===== config.mk =====
export PLATFORM = ihp-sg13g2
export DESIGN_NAME = bam_seq_mult_flat
export DESIGN_NICKNAME = d
export VERILOG_FILES = /design/src/rtl/bam_seq_mult_if.sv /design/src/rtl/bam_seq_mult.sv /design/src/flat_wrapper.sv
export SDC_FILE = /design/constraint.sdc
export NUM_CORES = 1
export LEC_CHECK = 0
export BUFFER_PORTS_ARGS = -buffer_cell sg13g2_buf_2
export CAP_MARGIN = 40
export CORE_ASPECT_RATIO = 0.75
export CORE_MARGIN = 17
export CORE_UTILIZATION = 50
export DETAILED_ROUTE_END_ITERATION = 8
export PLACE_DENSITY = 0.69
export SYNTH_ARGS = -nofsm -noshare
export SYNTH_HDL_FRONTEND = slang
export SYNTH_SLANG_ARGS = --single-unit

===== constraint.sdc =====
create_clock -name clk -period 3.2 [get_ports clk]
set_input_delay 0.16 -clock clk [delete_from_list [all_inputs] [get_ports clk]]
set_output_delay 0.16 -clock clk [all_outputs]
set_load 0.05 [all_outputs]

===== src/rtl/bam_seq_mult_if.sv =====
// Valid/ready stream bundle for bam_seq_mult: operand/config beat in, approximate product out.
interface bam_seq_mult_if #(
  parameter int N  = 8,
  parameter int HW = $clog2(N + 1),
  parameter int VW = $clog2(2 * N)
);
  logic           in_valid;
  logic           in_ready;
  logic [N-1:0]   a;
  logic [N-1:0]   b;
  logic [HW-1:0]  cfg_h;
  logic [VW-1:0]  cfg_v;
  logic           out_valid;
  logic           out_ready;
  logic [2*N-1:0] p;
  logic           busy;

  modport master (
    output in_valid, a, b, cfg_h, cfg_v, out_ready,
    input  in_ready, out_valid, p, busy
  );

  modport slave (
    input  in_valid, a, b, cfg_h, cfg_v, out_ready,
    output in_ready, out_valid, p, busy
  );
endinterface


===== src/rtl/bam_seq_mult.sv =====
// Sequential broken-array approximate unsigned multiplier: one partial-product row per clock,
// rows below cfg_h and columns below cfg_v are dropped; cfg_h = cfg_v = 0 is exact.
module bam_seq_mult #(
  parameter int N  = 8,
  parameter int HW = $clog2(N + 1),
  parameter int VW = $clog2(2 * N)
) (
  input logic           clk,
  input logic           rst,
  bam_seq_mult_if.slave bus
);
  localparam int            IW     = $clog2(N);
  localparam logic [HW-1:0] H_MAX  = HW'(N);
  localparam logic [HW-1:0] J_LAST = HW'(N - 1);
  localparam logic [VW-1:0] V_MAX  = VW'(2 * N - 2);

  typedef enum logic [1:0] {IDLE, RUN, DONE} state_e;

  state_e         state_q;
  logic [N-1:0]   a_q, b_q;
  logic [VW-1:0]  v_q;
  logic [HW-1:0]  j_q;
  logic [2*N-1:0] acc_q, acc_d, p_q;
  logic           in_ready_q, out_valid_q, busy_q;

  logic [HW-1:0]  h_start;
  logic [VW-1:0]  v_eff;
  logic [N-1:0]   row_keep;
  logic [2*N-1:0] row_pp;

  // Oversized breaks saturate: cfg_h beyond N drops every row, cfg_v beyond 2N-2 keeps the top bit eligible.
  always_comb begin
    h_start = (bus.cfg_h > H_MAX) ? H_MAX : bus.cfg_h;
    v_eff   = (bus.cfg_v > V_MAX) ? V_MAX : bus.cfg_v;
  end

  // NOTE: every signal written here gets a value before any conditional use, so no latch is inferred.
  always_comb begin
    row_keep = '0;
    for (int i = 0; i < N; i++) begin
      row_keep[i] = (i + int'(j_q)) >= int'(v_q);
    end
    row_pp = {{N{1'b0}}, a_q & row_keep & {N{b_q[j_q[IW-1:0]]}}} << j_q;
    acc_d  = acc_q + row_pp;
  end

  // NOTE: state is updated with non-blocking assignments only, so every read in this block sees the pre-edge value.
  always_ff @(posedge clk) begin
    if (rst) begin
      // NOTE: datapath registers are reset too, because p must read 0 straight out of reset.
      state_q     <= IDLE;
      a_q         <= '0;
      b_q         <= '0;
      v_q         <= '0;
      j_q         <= '0;
      acc_q       <= '0;
      p_q         <= '0;
      in_ready_q  <= 1'b1;
      out_valid_q <= 1'b0;
      busy_q      <= 1'b0;
    end else begin
      case (state_q)
        IDLE: begin
          if (bus.in_valid) begin
            a_q        <= bus.a;
            b_q        <= bus.b;
            v_q        <= v_eff;
            j_q        <= h_start;
            acc_q      <= '0;
            in_ready_q <= 1'b0;
            busy_q     <= 1'b1;
            if (h_start == H_MAX) begin
              state_q     <= DONE;
              p_q         <= '0;
              out_valid_q <= 1'b1;
            end else begin
              state_q <= RUN;
            end
          end
        end
        RUN: begin
          acc_q <= acc_d;
          j_q   <= j_q + 1'b1;
          if (j_q == J_LAST) begin
            state_q     <= DONE;
            p_q         <= acc_d;
            out_valid_q <= 1'b1;
          end
        end
        DONE: begin
          if (bus.out_ready) begin
            state_q     <= IDLE;
            out_valid_q <= 1'b0;
            busy_q      <= 1'b0;
            in_ready_q  <= 1'b1;
          end
        end
        default: state_q <= IDLE;
      endcase
    end
  end

  assign bus.in_ready  = in_ready_q;
  assign bus.out_valid = out_valid_q;
  assign bus.p         = p_q;
  assign bus.busy      = busy_q;
endmodule


===== src/flat_wrapper.sv =====
// flat-port wrapper written by rule: the top's interface ports become plain ports
module bam_seq_mult_flat 
#(
  parameter int N  = 8,
  parameter int HW = $clog2(N + 1),
  parameter int VW = $clog2(2 * N)
)
  (clk, rst, bus_in_valid, bus_a, bus_b, bus_cfg_h, bus_cfg_v, bus_out_ready, bus_in_ready, bus_out_valid, bus_p, bus_busy);
  bam_seq_mult_if #(.N(N), .HW(HW), .VW(VW)) bus_i ();
  input logic clk;
  input logic rst;
  input wire logic [$bits(bus_i.in_valid)-1:0] bus_in_valid;
  input wire logic [$bits(bus_i.a)-1:0] bus_a;
  input wire logic [$bits(bus_i.b)-1:0] bus_b;
  input wire logic [$bits(bus_i.cfg_h)-1:0] bus_cfg_h;
  input wire logic [$bits(bus_i.cfg_v)-1:0] bus_cfg_v;
  input wire logic [$bits(bus_i.out_ready)-1:0] bus_out_ready;
  output wire logic [$bits(bus_i.in_ready)-1:0] bus_in_ready;
  output wire logic [$bits(bus_i.out_valid)-1:0] bus_out_valid;
  output wire logic [$bits(bus_i.p)-1:0] bus_p;
  output wire logic [$bits(bus_i.busy)-1:0] bus_busy;
  assign bus_i.in_valid = bus_in_valid;
  assign bus_i.a = bus_a;
  assign bus_i.b = bus_b;
  assign bus_i.cfg_h = bus_cfg_h;
  assign bus_i.cfg_v = bus_cfg_v;
  assign bus_i.out_ready = bus_out_ready;
  assign bus_in_ready = bus_i.in_ready;
  assign bus_out_valid = bus_i.out_valid;
  assign bus_p = bus_i.p;
  assign bus_busy = bus_i.busy;
  bam_seq_mult #(.N(N), .HW(HW), .VW(VW)) u_core (.clk(clk), .rst(rst), .bus(bus_i));
endmodule

==> results of run 1 <==
-- critical path, delay by kind of cell (launching register included) --
kind | cells | cell delay (ns)
buffers and inverters | 4 | 0.51
AOI/OAI and AO/OA | 6 | 0.73
xor gates and xnor gates | 1 | 0.13
DFF | 1 | 0.23
and+or+nand+nor | 9 | 1.31
-- per-stage QoR --
| stage | cell area, um^2 | instances |
|---|---|---|
| after floorplan | 9550 | 758 |
| after global placement | 9940 | 826 |
| after detailed placement | 9940 | 826 |
| after CTS | 10700 | 849 |
| after global routing | 11000 | 867 |
| final | 11000 | 867 |
-- area by class of cell --
cell class                      instances  area [um^2]
Fill cell                             970         6660
Multi-Input combinational cell        553         5430
Sequential cell                        61         3000
Timing Repair Buffer                  143         1180
Clock buffer                           17          749
Tie cell                               61          443
Inverter                               29          158
Clock inverter                          3         16.3
-- cell usage in the layout, fill, tap and decap left out, types with 15 or more instances in the layout --
cell type  instances
o21ai_1           44
nand2b_1          15
nor2b_1           16
a21oi_1           74
and2_1            17
tiehi             61
buf_16            16
or2_1             17
buf_1             83
nand4_1           21
nor2_1            63
a221oi_1          15
nand2_1           94
a22oi_1           23
nor3_1            28
xnor2_1           21
inv_1             32
dfrbpq_1          56
buf_2             55
nand3_1           25
-- power by group through the flow --
stage	clock network [mW]	logic, mW	registers [mW]
3_3_place_gp	0	0.317	1.10
3_5_place_dp	0	0.321	1.10
2_1_floorplan	0	0.251	1.09
5_1_grt	1.09	0.385	1.10
4_1_cts	1.06	0.326	1.09
6_report	1.04	0.350	1.09
-- worst max path at each step --
stage | slack [ns] | from | end
global placement | 0.05 | u_core.j_q[0] | u_core.bus.p[15]
floorplan | 0.51 | u_core.v_q[1] | u_core.acc_q[14]
finish | 0.15 | u_core.v_q[2] | u_core.bus.p[11]
CTS | 0.008 | u_core.j_q[0] | u_core.acc_q[15]
global route | -0.04 | u_core.v_q[2] | u_core.bus.p[11]
detailed placement | -0.10 | u_core.j_q[0] | u_core.acc_q[15]
-- registers in the layout, indices dropped and copies added, names as in the netlist --
signal / count
u_core.v_q: 4
u_core.j_q: 4
u_core.a_q: 8
u_core.state_q: 2
u_core.bus.p: 16
u_core.bus.in_ready: 1
u_core.b_q: 8
u_core.acc_q: 16
u_core.bus.out_valid: 1
u_core.bus.busy: 1
-- what timing repair did --
action / in CTS / in global routing
endpoints found under the setup margin: 2 / 17
pin swaps: 2 / 22
setup buffers: 3 / 18
gates resized for setup: 1 / 24
gates cloned: 0 / 0
-- routing by layer --
metal / share of wire, % / up-vias / GRT usage, %
Metal4: 4.1 / 6 / 0.211
Metal2: 47 / 2504 / 22.9
Metal3: 49 / 168 / 17.1
Metal1: - / 2766 / -
Metal5: 0.26 / - / 0
-- cell families (layout without fill, tap and decap cells) --
kind of cell    count (synthesis)  after routing  share of synthesized area [%]
compound gates                172            172                           19.1
buf+inv                        83            192                           8.30
mux                             5              5                           1.43
simple gates                  349            349                           34.0
flops                          61             61                           32.8
xor+xnor                       27             27                           4.30
other cells                     1             61                         0.0796
==> impl_metrics.toml, run 1 <==
[drt]
drc = 0
wl_metal2_um = 9690
via_per_inst = 6.28
antenna_left = 0
dr.pass1.iters = 4
drtIter0Drc = 330
wl_per_cell_um = 24.0
routed_wl_um = 20800
metal4WireLength_um = 844
vias = 5444
metal3_length_um = 10200

[placed_design]
port_buffers = 46
hpwlAfterDp_um = 16300
gp_congestion = 0.510
pre_cts_slack_ns = -0.104

[floorplanning]
die_h_um = 151
tapCellCount = 0
io_pins = 47
core_area_mm2 = 0.0176
dieWidth_um = 190
start_util_pct = 51.7
rows = 30
die-area_mm2 = 0.0287

[worst_setup_path]
r2r_end = "u_core.bus.p[11]"
r2r_slack_ns = 0.15
rr_worst_depth = 20
path_common_cell = "nand4_1"
crit_type = "reg -> reg"
cp_slowest_stage_delay_ns = 0.23
crit_path_end_kind = "flip-flop"
cp_slowest_cell = "dfrbpq_1"
critPathLaunchType = "flip-flop"
cp.arrival_ns = 3.21
crit_chain = "buf_4, nor2b_2, a22oi_1, a21oi_1, or4_1, or3_1, a221oi_1, buf_2, a21o_2, nand4_1, nand4_1, nand4_1, buf_2, buf_1, o21ai_1, nand2b_1, nor2b_1, xnor2_1, nand3_1, a21oi_1"
worstPathRequired_ns = 3.36
cp_max_fo = 8
r2r_start = "u_core.v_q[2]"

[layout]
drive_gt1_share_pct = 11.8
area.growth.synth_to_final_pct = 20.4
postLayoutCoreUtil_pct = 62.3
nNetsFinal = 894
n_antenna_cell = 0

[yosys]
synth_top_cells_by_area = "dfrbpq_1 (33%), nand2_1 (7.5%), a21oi_1 (7.5%)"
yosys_register_bits = 61
syn_area_mm2 = 0.00912
syn_avg_cell_area_um2 = 13.1
yosysTopAreaCellShare_pct = 32.8
synthCells = 698
yosys_warnings = 1
yosysMostFrequentCell = "nand2_1"
synth_cell_type_count = 39
synth_top_cell_by_area = "dfrbpq_1"
seq_area_frac_synth_pct = 32.8
yosys-top-cells-count = "nand2_1 (94), a21oi_1 (75), nor2_1 (63)"
synth_flop_cell = "dfrbpq_1"

[clocking]
htreeDepth = 4
cts_root_buf = "buf_8"
clkTransAtPathRegs_ns = 0.03
clock_path_buffers = 2
clock_sinks = 61
cts_tree = "built"
cts_buffers = 17
insertion_delay_ns = 0.29
holdBufCountCts = 0

[sta]
setup_viol = 0
setup-tns-final_ns = 0
fin_ws_ns = 0.149
fmax_ghz = 0.328
holdWs_ns = 0.0336
skew_ns = 0.00802
hold_viol_final = 0
tightest_slew_ns = 0.305
maxSlewViolCount = 0
fin_crit_sh_pct = 95.3
post-route-min-period_ns = 3.05
drv_fanout = 1
slew_headroom_pct = 87.8

[min_path]
hold_class = "in -> reg"
min_to = "u_core.acc_q[14]"
hold_depth = 2
hold_start = "rst"

[grt]
grt_max_degree = 17
grt_pass1_wl_um = 32900
grt_pass1_vias = 5378
grt_util_all_layers_pct = 9.86
grt_overflow = 0
antenna_found_initial = 0

[power]
combPwrFrac_pct = 14.1
p_per_area_mw_per_mm2 = 226
peakVddDrop_v = 0.00352
p_clk_share_pct = 41.9
p_int_mw = 1.95
p_seq_share_pct = 44.0
swShare_pct = 21.6
p_leak_nw = 469
switching_power_mw = 0.536
total_power_mw = 2.48

[flow_run]
maxCapViolations = 0

[run_status]
outcome = "complete, but fails checks"
violations = "fanout limit"
No activity file was read; power rests on OpenSTA's default activity.
==> run 2: changes to the inputs <==
--- a/config.mk
+++ b/config.mk
@@ -11,7 +11,7 @@
 export CORE_MARGIN = 17
 export CORE_UTILIZATION = 50
 export DETAILED_ROUTE_END_ITERATION = 8
-export PLACE_DENSITY = 0.69
+export PLACE_DENSITY = 0.79
 export SYNTH_ARGS = -nofsm -noshare
 export SYNTH_HDL_FRONTEND = slang
 export SYNTH_SLANG_ARGS = --single-unit
==> run 2 against run 1 <==
Compared with the run above:
- clock-buffer cell count unchanged
- largest cell class unchanged
- the flow still finishes with violations (fanout limit)
- cell count increased by 1.6%
- non-clock buffer count rose by 14
==> impl_metrics.toml, run 2 (same netlist as run 1, synthesis figures left out) <==
[sta]
drv_fanout = 1
setup_viol = 0
setup-tns-final_ns = 0
tightest_slew_ns = 0.326
slew_headroom_pct = 87.0
hold_viol_final = 0
fmax_ghz = 0.319
skew_ns = 0.00931
post-route-min-period_ns = 3.13
holdWs_ns = 0.0222
maxSlewViolCount = 0
fin_crit_sh_pct = 97.8

[layout]
postLayoutCoreUtil_pct = 63.2
layoutNonFillerInstCount = 881
drive_gt1_share_pct = 12.6
area.growth.synth_to_final_pct = 22.3
mostFrequentLayoutCell = "nand2_1"
nNetsFinal = 908
n_antenna_cell = 0
final_cell_mix = "nand2_1 (94), buf_1 (93), a21oi_1 (72)"

[flow_run]
maxCapViolations = 0

[floorplanning]
rows = 30
io_pins = 47
core_area_mm2 = 0.0176
start_util_pct = 51.7
die-area_mm2 = 0.0287
dieWidth_um = 190
die_h_um = 151
tapCellCount = 0

[power]
p_leak_nw = 471
combPwrFrac_pct = 14.9
switching_power_mw = 0.554
p_seq_share_pct = 43.4
total_power_mw = 2.51
peakVddDrop_v = 0.00941
p_int_mw = 1.96
swShare_pct = 22.0
p_per_area_mw_per_mm2 = 225
p_clk_share_pct = 41.7

[worst_setup_path]
worstPathRequired_ns = 3.33
r2r_slack_ns = 0.07
cp_max_fo = 8
crit_path_end_kind = "flip-flop"
critPathLaunchType = "flip-flop"
crit_start = "u_core.j_q[0]"
rr_worst_depth = 20
r2r_start = "u_core.j_q[0]"
cp.arrival_ns = 3.26
path_common_cell = "nand4_1"
crit_chain = "buf_8, buf_1, nand2b_2, nand3_1, nor2_1, or4_1, or3_1, a221oi_1, buf_2, a21o_2, nand4_1, nand4_1, nand4_1, buf_2, a21oi_2, nand4_1, nand3_1, xnor2_1, nand2_2, a221oi_1"
crit_type = "reg -> reg"
r2r_end = "u_core.acc_q[14]"
cp_slowest_stage_delay_ns = 0.27
cp_slowest_cell = "or4_1"

[grt]
grt_pass1_wl_um = 33500
grt_max_degree = 17
grt_util_all_layers_pct = 9.94
grt_overflow = 0
antenna_found_initial = 0
grt_pass1_vias = 5424

[placed_design]
placedCellCount = 820
gp_congestion = 0.522
port_buffers = 46
hpwlAfterDp_um = 15900

[clocking]
cts_buffers = 17
clock_sinks = 61
htreeDepth = 4
cts_tree = "built"
cts_root_buf = "buf_8"
clkTransAtPathRegs_ns = 0.03
insertion_delay_ns = 0.29
clock_path_buffers = 2

[drt]
routed_wl_um = 21700
antenna_left = 0
vias = 5749
drc = 0
wl_per_cell_um = 24.6
drtIter0Drc = 559
via_per_inst = 6.53
dr.pass1.iters = 5

[min_path]
hold_class = "in -> reg"
hold_depth = 2
min_to = "u_core.bus.p[12]"
hold_start = "rst"

[run_status]
violations = "fanout limit"
outcome = "complete, but fails checks"
run 2: routing by layer:
| metal | global-route usage (%) | wire, um | vias up |
|---|---|---|---|
| Metal1 | - | - | 2783 |
| Metal2 | 24.6 | 10200 | 2587 |
| Metal3 | 15.9 | 9550 | 364 |
| Metal4 | 0.421 | 1860 | 15 |
| Metal5 | 0 | 88 | - |
run 2: worst max-delay path by stage:
stage / endpoint / slack (ns) / depth (start not counted)
2_1_floorplan: u_core.acc_q[14] / 0.51 / 20
3_3_place_gp: u_core.bus.p[15] / 0.10 / 16
3_5_place_dp: u_core.acc_q[15] / -0.06 / 16
4_1_cts: u_core.acc_q[14] / 0.003 / 20
5_1_grt: u_core.acc_q[14] / -0.09 / 20
6_report: u_core.acc_q[14] / 0.07 / 20
run 2: final cells by class:
| cell class | count | area, um^2 |
|---|---|---|
| Clock buffer | 17 | 749 |
| Multi-Input combinational cell | 553 | 5470 |
| Fill cell | 911 | 6490 |
| Clock inverter | 3 | 16.3 |
| Sequential cell | 61 | 3000 |
| Timing Repair Buffer | 157 | 1320 |
| Tie cell | 61 | 443 |
| Inverter | 29 | 158 |
run 2: power groups by stage:
stage / registers [mW] / logic (mW) / clock network (mW)
2_1_floorplan: 1.09 / 0.251 / 0
3_3_place_gp: 1.10 / 0.313 / 0
3_5_place_dp: 1.10 / 0.321 / 0
4_1_cts: 1.09 / 0.326 / 1.06
5_1_grt: 1.09 / 0.407 / 1.09
6_report: 1.09 / 0.374 / 1.05
run 2: worst max-delay path, delay by kind of cell, from the launching register on:
kind / cells / cell delay [ns]
AO/OA/AOI/OAI: 4 / 0.49
buffers and inverters: 4 / 0.51
XOR/XNOR: 1 / 0.19
flip-flops: 1 / 0.21
AND/OR/NAND/NOR: 11 / 1.58
run 2: through the flow:
step | area [um^2] | setup WS (ns)
global placement | 9920 | 0.102
finish | 11100 | 0.0694
floorplan | 9550 | 0.506
detailed placement | 9920 | -0.0577
CTS | 10700 | 0.00259
global route | 11100 | -0.0941
run 2: timing repair:
action,CTS,global route
setup endpoints to repair,4,17
pin swaps,0,28
setup buffers,0,41
gates resized for setup,6,27
hold buffers,0,0
==> run 3: changes to the inputs <==
--- a/config.mk
+++ b/config.mk
@@ -10,8 +10,9 @@
 export CORE_ASPECT_RATIO = 0.75
 export CORE_MARGIN = 17
 export CORE_UTILIZATION = 50
+export CTS_BUF_LIST = sg13g2_buf_8 sg13g2_buf_16
 export DETAILED_ROUTE_END_ITERATION = 8
-export PLACE_DENSITY = 0.79
+export PLACE_DENSITY = 0.71
 export SYNTH_ARGS = -nofsm -noshare
 export SYNTH_HDL_FRONTEND = slang
 export SYNTH_SLANG_ARGS = --single-unit
==> run 3 against run 2 <==
Compared with the run above:
- the flow still finishes with violations (fanout limit)
- combinational power fell by 1%
- global-route usage down 0.052 points
- via count down 3.4%
- first-iteration DRC count is 13% lower
- utilization down 0.10 points
- die area unchanged
- flip-flop and latch count is the same
- maximum frequency rose by 2.4%
==> impl_metrics.toml, run 3 (same netlist as run 1, synthesis figures left out) <==
[layout]
mostFrequentLayoutCell = "nand2_1"
area.growth.synth_to_final_pct = 22.1
nNetsFinal = 905
fillCellCount = 969
postLayoutCoreUtil_pct = 63.1
final_cell_mix = "nand2_1 (93), buf_1 (85), a21oi_1 (73)"
drive_gt1_share_pct = 12.6
n_antenna_cell = 0

[floorplanning]
die_h_um = 151
rows = 30
tapCellCount = 0
io_pins = 47
die-area_mm2 = 0.0287
dieWidth_um = 190
start_util_pct = 51.7
core_area_mm2 = 0.0176

[worst_setup_path]
crit_chain = "buf_1, nand2b_1, nor3_1, nor4_2, a22oi_1, buf_1, nor3_1, buf_2, buf_2, nand4_1, nand4_1, nand4_1, a21oi_2, nor3_1, a22oi_1, nand4_1, nand3_1, xnor2_1, nand2_2, a221oi_1"
r2r_slack_ns = 0.14
r2r_end = "u_core.acc_q[14]"
crit_path_end_kind = "flip-flop"
crit_buf_inv = 4
cp_slowest_cell = "dfrbpq_1"
rr_worst_depth = 20
r2r_start = "u_core.v_q[2]"
cp.arrival_ns = 3.21
worstPathRequired_ns = 3.35
crit_family = "simple AND/OR/NAND/NOR gates"
critPathLaunchType = "flip-flop"
cp_slowest_stage_delay_ns = 0.25
path_common_cell = "nand4_1"
crit_type = "reg -> reg"
cp_max_fo = 7

[drt]
via_per_inst = 6.33
drc = 0
routed_wl_um = 21000
wl_metal2_um = 10100
drtIter0Drc = 489
antenna_left = 0
metal3_length_um = 9930
wl_per_cell_um = 23.9
dr.pass1.iters = 5
vias = 5556
metal4WireLength_um = 913

[clocking]
clkTransAtPathRegs_ns = 0.03
cts_tree = "built"
holdBufCountCts = 0
cts_root_buf = "buf_8"
clock_path_buffers = 2
insertion_delay_ns = 0.29
htreeDepth = 4
clock_sinks = 61
cts_buffers = 17

[sta]
setup-tns-final_ns = 0
fmax_ghz = 0.327
skew_ns = 0.00457
slew_headroom_pct = 83.8
fin_crit_sh_pct = 95.5
maxSlewViolCount = 0
post-route-min-period_ns = 3.06
setup_viol = 0
tightest_slew_ns = 0.406
drv_fanout = 1
hold_viol_final = 0

[min_path]
hold_class = "in -> reg"
hold_start = "rst"
min_to = "u_core.acc_q[12]"
hold_depth = 2

[grt]
grt_pass1_vias = 5347
grt_max_degree = 17
grt_pass1_wl_um = 33500
grt_util_all_layers_pct = 9.89
antenna_found_initial = 0
grt_overflow = 0

[placed_design]
port_buffers = 46
hpwlAfterDp_um = 16400
gp_congestion = 0.516

[flow_run]
maxCapViolations = 0

[power]
p_leak_nw = 462
p_per_area_mw_per_mm2 = 224
peakVddDrop_v = 0.00974

[run_status]
outcome = "complete, but fails checks"
violations = "fanout limit"
[run 3: changes by cell type in the layout (fill, tap and decap cells not counted), moves of 2 or more]
cell,previous run,this run
buf_4,3,1
nor4_1,10,8
and2_2,2,0
nor3_2,3,1
dfrbpq_2,5,2
buf_2,58,64
nor3_1,25,27
nor4_2,6,8
dfrbpq_1,56,59
buf_1,93,85
and2_1,16,18
[run 3: cell type report]
| cell class | instances | area (um^2) | share of cell area [%] |
|---|---|---|---|
| sequential | 61 | 2990 | 26.9 |
| tie | 61 | 443 | 3.98 |
| multi-input combinational | 553 | 5470 | 49.1 |
| clock inverter | 3 | 16.3 | 0.147 |
| clock buffer | 17 | 749 | 6.73 |
| timing repair buffer | 154 | 1310 | 11.7 |
| inverter | 29 | 158 | 1.42 |
[run 3: through the flow]
| step | total power [mW] | area [um^2] | hold WS (ns) | worst slack, ns | instances |
|---|---|---|---|---|---|
| final | 2.50 | 11100 | 0.0309 | 0.143 | 878 |
| after global routing | 2.58 | 11100 | 0.00846 | -0.0637 | 878 |
| after CTS | 2.48 | 10800 | 0.0126 | 0.00142 | 851 |
| after detailed placement | 1.43 | 9990 | 0.290 | -0.0591 | 827 |
| after global placement | 1.42 | 9990 | 0.291 | 0.0420 | 827 |
| after floorplan | 1.34 | 9550 | 0.266 | 0.506 | 758 |
[run 3: worst reg2reg max path, delay by kind of cell, from the launching register on]
family	cells	stage delay [ns]
AO/OA/AOI/OAI	4	0.58
XOR/XNOR	1	0.22
buffers and inverters	4	0.50
flip-flops	1	0.25
AND/OR/NAND/NOR	11	1.37
[run 3: worst max path at each step]
stage,to,cells after the start,start
floorplan,u_core.acc_q[14],20,u_core.v_q[1]
global placement,u_core.bus.p[15],18,u_core.j_q[0]
detailed placement,u_core.acc_q[14],19,u_core.j_q[1]
CTS,u_core.acc_q[14],20,u_core.j_q[1]
global route,u_core.bus.p[12],21,u_core.v_q[2]
finish,u_core.acc_q[14],20,u_core.v_q[2]
[run 3: repair_timing]
item / in CTS / in global routing
setup buffers: 4 / 27
gates cloned: 0 / 0
setup endpoints to repair: 4 / 17
resized for setup: 1 / 28
pin swaps: 5 / 27
[run 3: routing by layer]
layer / vias up / global-route usage [%] / share of wire (%)
Metal1: 2794 / - / -
Metal2: 2565 / 23.5 / 48
Metal3: 193 / 16.8 / 47
Metal4: 4 / 0.0972 / 4.4
Metal5: - / 0 / 0.14
[run 3: report_power, final]
group / internal [mW] / switching [mW] / total (mW)
Combinational: 0.140 / 0.231 / 0.370
Sequential: 1.07 / 0.0207 / 1.09
Clock: 0.749 / 0.290 / 1.04
Total: 1.96 / 0.541 / 2.50
